==> src/rtl/mem_access_unit.sv <==
// Load/store stage: word-addressed memory access over a req/ack handshake with byte strobes.
// Optional macro MEM_ACCESS_MISALIGN_SPLIT_EN: word-crossing accesses run as two beats instead of erroring.
module mem_access_unit #(
    parameter int TIMEOUT = 16
) (
    input  logic        clk,
    input  logic        rst_n,
    input  logic        req_valid,
    output logic        req_ready,
    input  logic        req_we,
    input  logic [31:0] req_addr,
    input  logic [31:0] req_wdata,
    input  logic [1:0]  req_wsel,
    input  logic [2:0]  req_rsel,
    output logic        resp_valid,
    output logic [31:0] resp_rdata,
    output logic        resp_err,
    output logic        mem_req,
    output logic        mem_we,
    output logic [31:0] mem_addr,
    output logic [3:0]  mem_wstrb,
    output logic [31:0] mem_wdata,
    input  logic        mem_ack,
    input  logic [31:0] mem_rdata
);

    // state | meaning
    // IDLE  | ready for a request
    // BEAT0 | first (or only) memory beat; error requests pass through here without a beat
    // BEAT1 | second beat of a word-crossing access
    // RESP  | one-cycle response pulse
    typedef enum logic [1:0] {IDLE, BEAT0, BEAT1, RESP} state_t;

    localparam int CW = (TIMEOUT > 1) ? $clog2(TIMEOUT) : 1;

    state_t      state, next_state;
    logic [2:0]  size_d;
    logic        illegal_d, cross_d, err_d;
    logic [3:0]  mask_d, strb_lo_d;
    logic [31:0] wdata_lo_d;
    logic        q_we, q_err;
    logic [1:0]  q_off;
    logic [2:0]  q_rsel;
    logic [CW-1:0] cnt;
    logic        tmo;
    logic [63:0] rd_wide;
    logic [31:0] rd_shift, rd_ext;
`ifdef MEM_ACCESS_MISALIGN_SPLIT_EN
    logic        split_d, q_split;
    logic [3:0]  strb_hi_d, q_strb_hi;
    logic [31:0] wdata_hi_d, q_wdata_hi, q_low;
`endif

    always_comb begin
        size_d    = 3'd4;
        illegal_d = 1'b0;
        if (req_we) begin
            case (req_wsel)
                2'b00:   size_d = 3'd4;
                2'b01:   size_d = 3'd1;
                2'b11:   size_d = 3'd2;
                default: illegal_d = 1'b1;
            endcase
        end else begin
            case (req_rsel)
                3'b000:         size_d = 3'd4;
                3'b001, 3'b011: size_d = 3'd1;
                3'b010, 3'b100: size_d = 3'd2;
                default:        illegal_d = 1'b1;
            endcase
        end
        cross_d    = ({1'b0, req_addr[1:0]} + size_d) > 3'd4;
        mask_d     = (size_d == 3'd4) ? 4'b1111 : (size_d == 3'd2) ? 4'b0011 : 4'b0001;
        strb_lo_d  = 4'(mask_d << req_addr[1:0]);
        wdata_lo_d = 32'(req_wdata << {req_addr[1:0], 3'b000});
`ifdef MEM_ACCESS_MISALIGN_SPLIT_EN
        strb_hi_d  = 4'(({4'b0000, mask_d} << req_addr[1:0]) >> 4);
        wdata_hi_d = 32'(({32'd0, req_wdata} << {req_addr[1:0], 3'b000}) >> 32);
        split_d    = cross_d && !illegal_d;
        err_d      = illegal_d;
`else
        err_d      = illegal_d || cross_d;
`endif
    end

    // Ack in the terminal-count cycle still wins over the timeout.
    assign tmo       = (TIMEOUT != 0) && (cnt == '0) && !mem_ack;
    assign req_ready = (state == IDLE);

    always_comb begin
        next_state = state;
        case (state)
            IDLE:  if (req_valid) next_state = BEAT0;
            BEAT0: begin
                if (q_err) next_state = RESP;
`ifdef MEM_ACCESS_MISALIGN_SPLIT_EN
                else if (mem_ack) next_state = q_split ? BEAT1 : RESP;
`else
                else if (mem_ack) next_state = RESP;
`endif
                else if (tmo) next_state = RESP;
            end
`ifdef MEM_ACCESS_MISALIGN_SPLIT_EN
            BEAT1: if (mem_ack || tmo) next_state = RESP;
`endif
            RESP:    next_state = IDLE;
            default: next_state = IDLE;
        endcase
    end

    always_comb begin
`ifdef MEM_ACCESS_MISALIGN_SPLIT_EN
        rd_wide = (state == BEAT1) ? {mem_rdata, q_low} : {32'd0, mem_rdata};
`else
        rd_wide = {32'd0, mem_rdata};
`endif
        rd_shift = 32'(rd_wide >> {q_off, 3'b000});
        case (q_rsel)
            3'b001:  rd_ext = {{24{rd_shift[7]}}, rd_shift[7:0]};
            3'b010:  rd_ext = {{16{rd_shift[15]}}, rd_shift[15:0]};
            3'b011:  rd_ext = {24'd0, rd_shift[7:0]};
            3'b100:  rd_ext = {16'd0, rd_shift[15:0]};
            default: rd_ext = rd_shift;
        endcase
    end

    always_ff @(posedge clk or negedge rst_n) begin
        if (!rst_n) state <= IDLE;
        else        state <= next_state;
    end

    always_ff @(posedge clk or negedge rst_n) begin
        if (!rst_n) begin
            mem_req    <= 1'b0;
            mem_we     <= 1'b0;
            mem_addr   <= '0;
            mem_wstrb  <= '0;
            mem_wdata  <= '0;
            resp_valid <= 1'b0;
            resp_err   <= 1'b0;
            resp_rdata <= '0;
            q_we       <= 1'b0;
            q_err      <= 1'b0;
            q_off      <= '0;
            q_rsel     <= '0;
            cnt        <= '0;
`ifdef MEM_ACCESS_MISALIGN_SPLIT_EN
            q_split    <= 1'b0;
            q_strb_hi  <= '0;
            q_wdata_hi <= '0;
            q_low      <= '0;
`endif
        end else begin
            resp_valid <= 1'b0;
            resp_err   <= 1'b0;
            case (state)
                IDLE: if (req_valid) begin
                    q_we   <= req_we;
                    q_err  <= err_d;
                    q_off  <= req_addr[1:0];
                    q_rsel <= req_rsel;
                    cnt    <= CW'(TIMEOUT - 1);
`ifdef MEM_ACCESS_MISALIGN_SPLIT_EN
                    q_split    <= split_d;
                    q_strb_hi  <= req_we ? strb_hi_d : 4'b0000;
                    q_wdata_hi <= req_we ? wdata_hi_d : 32'd0;
`endif
                    if (!err_d) begin
                        mem_req   <= 1'b1;
                        mem_we    <= req_we;
                        mem_addr  <= {req_addr[31:2], 2'b00};
                        mem_wstrb <= req_we ? strb_lo_d : 4'b0000;
                        mem_wdata <= req_we ? wdata_lo_d : 32'd0;
                    end
                end
                BEAT0, BEAT1: begin
                    if (next_state == RESP) begin
                        mem_req    <= 1'b0;
                        mem_we     <= 1'b0;
                        mem_wstrb  <= '0;
                        mem_wdata  <= '0;
                        resp_valid <= 1'b1;
                        resp_err   <= q_err || !mem_ack;
                        resp_rdata <= (q_err || !mem_ack || q_we) ? 32'd0 : rd_ext;
`ifdef MEM_ACCESS_MISALIGN_SPLIT_EN
                    end else if (next_state == BEAT1) begin
                        q_low     <= mem_rdata;
                        mem_addr  <= mem_addr + 32'd4;
                        mem_wstrb <= q_strb_hi;
                        mem_wdata <= q_wdata_hi;
                        cnt       <= CW'(TIMEOUT - 1);
`endif
                    end else if (cnt != '0) begin
                        cnt <= cnt - 1'b1;
                    end
                end
                default: ;
            endcase
        end
    end

endmodule

==> config.mk <==
export PLATFORM = ihp-sg13g2
export DESIGN_NAME = mem_access_unit
export DESIGN_NICKNAME = d
export VERILOG_FILES = /design/src/rtl/mem_access_unit.sv
export SDC_FILE = /design/constraint.sdc
export NUM_CORES = 1
export LEC_CHECK = 0
export ABC_AREA = 0
export CORE_MARGIN = 24
export CORE_UTILIZATION = 62
export CTS_CLUSTER_DIAMETER = 60
export DETAILED_ROUTE_END_ITERATION = 8
export DONT_BUFFER_PORTS = 1
export GPL_ROUTABILITY_DRIVEN = 0
export PLACE_DENSITY = 0.84
export SLEW_MARGIN = 20
export SYNTH_ARGS = -nofsm -noshare
export SYNTH_HDL_FRONTEND = slang
export SYNTH_SLANG_ARGS = --single-unit
export TNS_END_PERCENT = 50
==> constraint.sdc <==
create_clock -name clk -period 1.73 [get_ports clk]
set_input_delay 0.2595 -clock clk [delete_from_list [all_inputs] [get_ports clk]]
set_output_delay 0.2595 -clock clk [all_outputs]
set_load 0.03 [all_outputs]
==> summary.txt, run 1 <==
Outcome
  • Status: finished with violations
  • Failing checks: hold timing, fanout limit

Clock tree
  • Clk sinks: 114
  • Clk buf depth: 3
  • Total CTS buffers: 49
  • Root buffer cell: buf_4
  • H-tree level count: 5
  • Worst-Skew Late Latency: 0.43 ns
  • Clock transition at the registers of the reported paths: 0.04 ns
  • Post-cts repair resize count: 0
  • CTS tree: built

Setup path
  • R2r worst-path depth: 8
  • Setup crit end kind: flop
  • Worst Path Max Fanout: 8
  • Critical Path RT: 2.03 ns
  • Crit Path Category: in -> reg
  • Crit path launch type: primary input
  • Data arrival time of the worst path: 1.84 ns

Final layout
  • Final non-filler cell total: 646
  • Diodes inserted: 0
  • Area grow syn2layout: 17.3%
  • Fin nets: 740
  • Final core occ: 75.2%
  • Design Area, Final: 12000 sq um
  • Layout cell share with drive strength beyond 1: 8.98%
  • Fillers: 587

Route
  • Via-per-instance ratio: 6.96
  • DRT iter0 DRCs: 309
  • Via count: 4498
  • Routed Antenna Nets: 0
  • DRC: 0
  • First-pass DRT Iterations: 5
  • DRT Wirelength: 26100 microns
  • Avg WL per Cell: 40.4 microns

Logic synthesis
  • Top cell type's share of synthesized area: 54.5%
  • Most frequent cells after synthesis: dfrbpq_1 (114), mux2_1 (102), a22oi_1 (50), nand2_1 (42), o21ai_1 (35)
  • Yosys cell types: 30
  • Synth Flop Type: dfrbpq_1
  • Post-synthesis compound-gate area fraction: 10.3%
  • Top-count cell post-synth: dfrbpq_1
  • XOR/XNOR share of the synthesized area: 0.567%
  • Synth warn: 1
  • Mapped Cells: 522
  • Combinational family with the most area after synthesis: multiplexers
  • Post-synth top area cell: dfrbpq_1
  • Register area share after synthesis: 54.5%
  • Number of synthesized register bits: 114
  • Area contributors post-synth: dfrbpq_1 (54%), mux2_1 (18%), a22oi_1 (5.3%)
  • Mux share of post-synthesis cell area: 18.4%
  • Simple-Gate Fraction of Synth Area: 11.0%
  • Post-synthesis area per instance: 19.6 sq um
  • Mapped cell area: 10200 sq um

Timing
  • RSZ-0062 raised after global routing: false
  • Final Skew: 0.0136 ns
  • Final Setup Violations: 0
  • Worst Slack Setup Final: 0.191 ns
  • Worst-Margin Slew: 0.891 ns
  • Hold_ws: -0.0391 ns
  • Worst rel slew slack: 64.5%
  • Final Cycle Share: 88.9%
  • Final Hold Vio Count: 52
  • F_max: 0.650 GHz
  • Slew Viols, Final: 0
  • Fin Setup TNS: 0 ns
  • Tmin final: 1.54 ns
  • Max-fanout violation count: 3

Pwr
  • PD cells: 886 nW/um^2
  • Peak supply drop: 10.2 mV
  • Final total power: 10.7 mW
  • Static leakage: 354 nW

Placed design
  • Inst Count DP: 530
  • Post-DP Area: 10200 sq um
  • I/O Buffers: 0
  • Pre-CTS setup slack: 0.198 ns
  • DP HPWL: 18300 microns

Die
  • Die Footprint: 31200 sq um
  • Row count: 33
  • Die X: 177 microns
  • Tap Cells: 0
  • Initial Util: 64.1%
  • I/O pin cnt: 211
  • Die height: 177 microns
  • Core Area: 16000 sq um

Global routing
  • Total GRT Usage: 10.8%
  • First-pass GRT wire length: 36600 microns
  • Vias in the first global route: 4481
  • GRT overflow: 0
  • Initial antenna violation count: 0
  • Largest net degree at the start of global routing: 99

Run
  • Max cap viols: 0

Min path
  • Hold crit path type: in -> async
[critical path: stages]
cell,delay (ns)
dlygate4sd3_1,0.37
inv_1,0.07
a22oi_1,0.17
nand3_1,0.19
o21ai_1,0.19
buf_8,0.13
buf_1,0.23
mux2_1,0.23
[kinds of logic (layout without fill, tap and decap cells)]
| kind of cell | count (synthesis) | count (layout) |
|---|---|---|
| AND/OR/NAND/NOR | 131 | 131 |
| flip-flops | 114 | 114 |
| AO/OA/AOI/OAI | 106 | 106 |
| multiplexers | 103 | 103 |
| buffers and inverters | 63 | 186 |
| XOR/XNOR | 4 | 4 |
| other | 1 | 2 |
[flip-flops by register name (all words and copies together), names as in the netlist]
name / count
resp_rdata: 32
q_off: 2
q_err: 1
state: 1
mem_we: 1
mem_addr: 30
mem_wdata: 32
mem_wstrb: 4
resp_err: 1
resp_valid: 1
q_rsel: 3
q_we: 1
mem_req: 1
cnt: 4
[power by group]
| group | internal, mW | switching [mW] | total (mW) |
|---|---|---|---|
| sequential | 4.91 | 1.36 | 6.28 |
| clock | 1.39 | 0.844 | 2.24 |
| combinational | 1.15 | 0.993 | 2.14 |
| total | 7.46 | 3.20 | 10.7 |
[cell usage in the layout, fill, tap and decap left out, drive strengths merged, types with 2 or more instances in the layout]
master / synthesis / layout
a22oi: 50 / 50
nor3: 4 / 4
buf: 36 / 94
dlygate4sd3: 0 / 51
tielo: 1 / 2
nand2: 42 / 42
nand3: 2 / 2
inv: 27 / 41
dfrbpq: 114 / 114
nor2b: 8 / 8
xnor2: 3 / 3
o21ai: 35 / 35
nor4: 4 / 4
nand2b: 2 / 2
mux2: 102 / 102
nand3b: 5 / 5
a21oi: 20 / 20
and2: 32 / 32
nor2: 29 / 29
[final timing paths]
| kind | endpoint | from | slack [ns] |
|---|---|---|---|
| worst max-delay path | mem_wdata[6] | req_rsel[2] | 0.19 |
| worst min-delay path | mem_wdata[8] | rst_n | -0.04 |
| worst max register to register | mem_wdata[6] | resp_valid | 0.23 |
| worst min register to register | cnt[3] | cnt[3] | 0.32 |
| max in group asynchronous | mem_addr[4] | rst_n | 0.58 |
| min in group clk | mem_wdata[3] | req_wdata[3] | 0.03 |
[final cells by class]
cell class,instances,area (sq um),area share [%]
repair buffers,96,1210,10.1
clock buffers,49,856,7.12
multi-input cells,344,4140,34.4
clock inverters,14,76.2,0.634
tie cells,2,14.5,0.121
flip-flops and latches,114,5580,46.4
inverters,27,147,1.22
[routing by layer]
| metal | vias up | GRT usage (%) | routed length, microns | share of wire (%) |
|---|---|---|---|---|
| Metal5 | - | 0 | 18 | 0.069 |
| Metal4 | 3 | 0.435 | 1390 | 5.3 |
| Metal3 | 206 | 16.4 | 11000 | 42 |
| Metal2 | 2135 | 27.5 | 13700 | 52 |
| Metal1 | 2154 | - | - | - |
[repair_timing]
| action | 4_1_cts | 5_1_grt |
|---|---|---|
| setup buffers | 0 | 0 |
| endpoints found under the hold margin | 56 | 33 |
| hold buffers | 46 | 5 |
(Power assumes the default switching activity.)
==> inputs of run 2 (changes only) <==
- ABC_AREA: 0 -> 1
- CORE_UTILIZATION: 62 -> 63
==> run 2 against run 1 <==
  * Core utilization fell by 0.76 points
  * Sequential share of layout area decreased by 2.9 points
  * Register-to-register slack is essentially flat
  * The run still ends with hold timing, fanout limit unresolved
  * Synthesized cell count rose by 52%
  * Critical path depth is 7 higher
  * Fmax down 0.90%
==> summary.txt, run 2 <==
Logic synthesis
  • Top-count cell post-synth: nand2_1
  • Synth Flop Type: dfrbpq_1
  • Mapped cell area: 11400 sq um
  • Yosys cell types: 26
  • Post-synth top area cell: dfrbpq_1
  • Register area share after synthesis: 49.1%
  • Most frequent cells after synthesis: nand2_1 (211), dfrbpq_1 (114), nand3_1 (89), o21ai_1 (79), inv_1 (60)
  • Mapped Cells: 794
  • Number of synthesized register bits: 114
  • Post-synthesis area per instance: 14.3 sq um
  • Area contributors post-synth: dfrbpq_1 (49%), nand2_1 (13%), nand3_1 (7.1%)
  • Synth warn: 1
  • Top cell type's share of synthesized area: 49.1%

Global routing
  • GRT overflow: 0
  • Metal2 GRT Util: 28.9%
  • Total GRT Usage: 10.8%
  • First-pass GRT wire length: 40700 microns
  • Vias in the first global route: 5570
  • Largest net degree at the start of global routing: 114
  • Layer with the highest usage: Metal2
  • Initial antenna violation count: 0
  • Global-route Metal4 utilization: 0.643%
  • Metal3 usage: 15.2%

Final layout
  • Commonest non-fill, non-tap cell in the layout: nand2_1
  • Area grow syn2layout: 12.7%
  • Final core occ: 74.5%
  • Biggest regs: mem_wdata (32), resp_rdata (32), mem_addr (30)
  • Layout cell share with drive strength beyond 1: 11.1%
  • Diodes inserted: 0
  • Final non-filler cell total: 911
  • Commonest non-fill, non-tap cells in the layout: nand2_1 (211), dfrbpq_1 (114), nand3_1 (89)
  • Fillers: 766
  • Design Area, Final: 12800 sq um
  • Fin nets: 1005

Route
  • Routed Antenna Nets: 0
  • DR WL Metal4: 1790 microns
  • Metal3 routed WL: 10800 microns
  • DRC: 0
  • First-pass DRT Iterations: 5
  • DRT iter0 DRCs: 402
  • Via count: 5913
  • Avg WL per Cell: 30.0 microns
  • Via-per-instance ratio: 6.49
  • DRT Metal2 WL: 14700 microns
  • DRT Wirelength: 27300 microns

Pwr
  • PD cells: 871 nW/um^2
  • Peak supply drop: 14.3 mV
  • Final total power: 11.2 mW
  • Static leakage: 358 nW

Die
  • Core Area: 17200 sq um
  • Tap Cells: 0
  • Die height: 182 microns
  • I/O pin cnt: 211
  • Row count: 34
  • Initial Util: 66.1%
  • Die X: 182 microns
  • Die Footprint: 33200 sq um

Placed design
  • Pre-CTS setup slack: 0.207 ns
  • Inst Count DP: 810
  • Post-DP Area: 11300 sq um
  • I/O Buffers: 0
  • DP HPWL: 21100 microns

Clock tree
  • Root buffer cell: buf_4
  • Clock transition at the registers of the reported paths: 0.04 ns
  • Post-CTS Setup Bufs: 0
  • CTS tree: built
  • Clk buf depth: 3
  • Clk sinks: 114
  • Worst-Skew Late Latency: 0.42 ns
  • Post-CTS Hold Fix Bufs: 36
  • Post-cts repair resize count: 0
  • H-tree level count: 5
  • Total CTS buffers: 49

Setup path
  • Worst Path Max Fanout: 8
  • Data arrival time of the worst path: 1.85 ns
  • Crit Path Category: in -> reg
  • Setup crit end kind: flop
  • Crit path launch type: primary input
  • Critical Path RT: 2.03 ns

Timing
  • RSZ-0062 raised after global routing: false
  • Hold_ws: -0.0399 ns
  • Tmin final: 1.55 ns
  • Worst Slack Setup Final: 0.177 ns
  • Final Skew: 0.0102 ns
  • Worst-Margin Slew: 0.262 ns
  • Slew Viols, Final: 0
  • Fin Setup TNS: 0 ns
  • Max-fanout violation count: 1
  • Final Cycle Share: 89.7%
  • F_max: 0.644 GHz
  • Final Hold Vio Count: 57
  • Final Setup Violations: 0
  • Worst rel slew slack: 89.6%

Outcome
  • Status: finished with violations
  • Failing checks: hold timing, fanout limit

Run
  • Max cap viols: 0

Min path
  • Hold crit path type: in -> async
run 2: cell types whose count changed after synthesis, moves of 12 or more:
| cell | previous run | this run |
|---|---|---|
| buf_2 | 6 | 18 |
| nand2b_1 | 2 | 24 |
| nand3_1 | 2 | 89 |
| inv_1 | 27 | 60 |
| a21oi_1 | 20 | 38 |
| mux2_1 | 102 | 0 |
| nand2_1 | 42 | 211 |
| a22oi_1 | 50 | 12 |
| o21ai_1 | 35 | 79 |
| and2_1 | 32 | 3 |
| nand2_2 | 0 | 31 |
run 2: critical path, cell delays in order:
cell and delay [ns]:
dlygate4sd3_1 0.37, inv_1 0.07, nand2_1 0.08, nand3_1 0.08, nand2_2 0.08, nand2_1 0.05, nand2_2 0.07, nand2_2 0.04
nand2_2 0.06, inv_2 0.04, buf_1 0.19, buf_1 0.14, buf_1 0.16, nand3_1 0.10, nand2_1 0.06
run 2: per-layer routing:
| layer | part of all wire (%) | vias to the layer above |
|---|---|---|
| Metal5 | 0.18 | - |
| Metal3 | 40 | 296 |
| Metal4 | 6.6 | 8 |
| Metal2 | 54 | 2722 |
| Metal1 | - | 2887 |
run 2: logic make-up (layout without fill, tap and decap cells):
kind of cell	Yosys count	after routing	synth area share [%]
buffers and inverters	124	240	9.03
other	1	2	0.0638
DFF	114	114	49.1
AOI/OAI and AO/OA	136	136	11.4
xor gates and xnor gates	2	2	0.255
and+or+nand+nor	417	417	30.2
run 2: power breakdown:
part | internal, mW | switching [mW]
Clock | 1.39 | 0.823
Sequential | 4.98 | 1.35
Combinational | 0.928 | 1.69
run 2: path summary, 6_finish.rpt:
path / slack (ns) / start / depth (start not counted) / end
worst max-delay path: 0.18 / req_rsel[1] / 15 / mem_addr[18]
worst min-delay path: -0.04 / rst_n / 0 / mem_wdata[31]
worst max register to register: 0.24 / resp_valid / 10 / mem_wdata[14]
worst min register to register: 0.30 / q_we / 2 / q_we
max in group asynchronous: 1.30 / rst_n / 1 / mem_addr[20]
min in group clk: 0.01 / req_addr[1] / 2 / q_off[1]
run 2: area by class of cell:
type	count	area, sq um	area share (%)
tie	2	14.5	0.113
multi-input combinational	555	4750	37.1
sequential	114	5580	43.6
clock buffer	49	856	6.68
clock inverter	14	76.2	0.595
timing repair buffer	108	1130	8.83
inverter	69	399	3.11
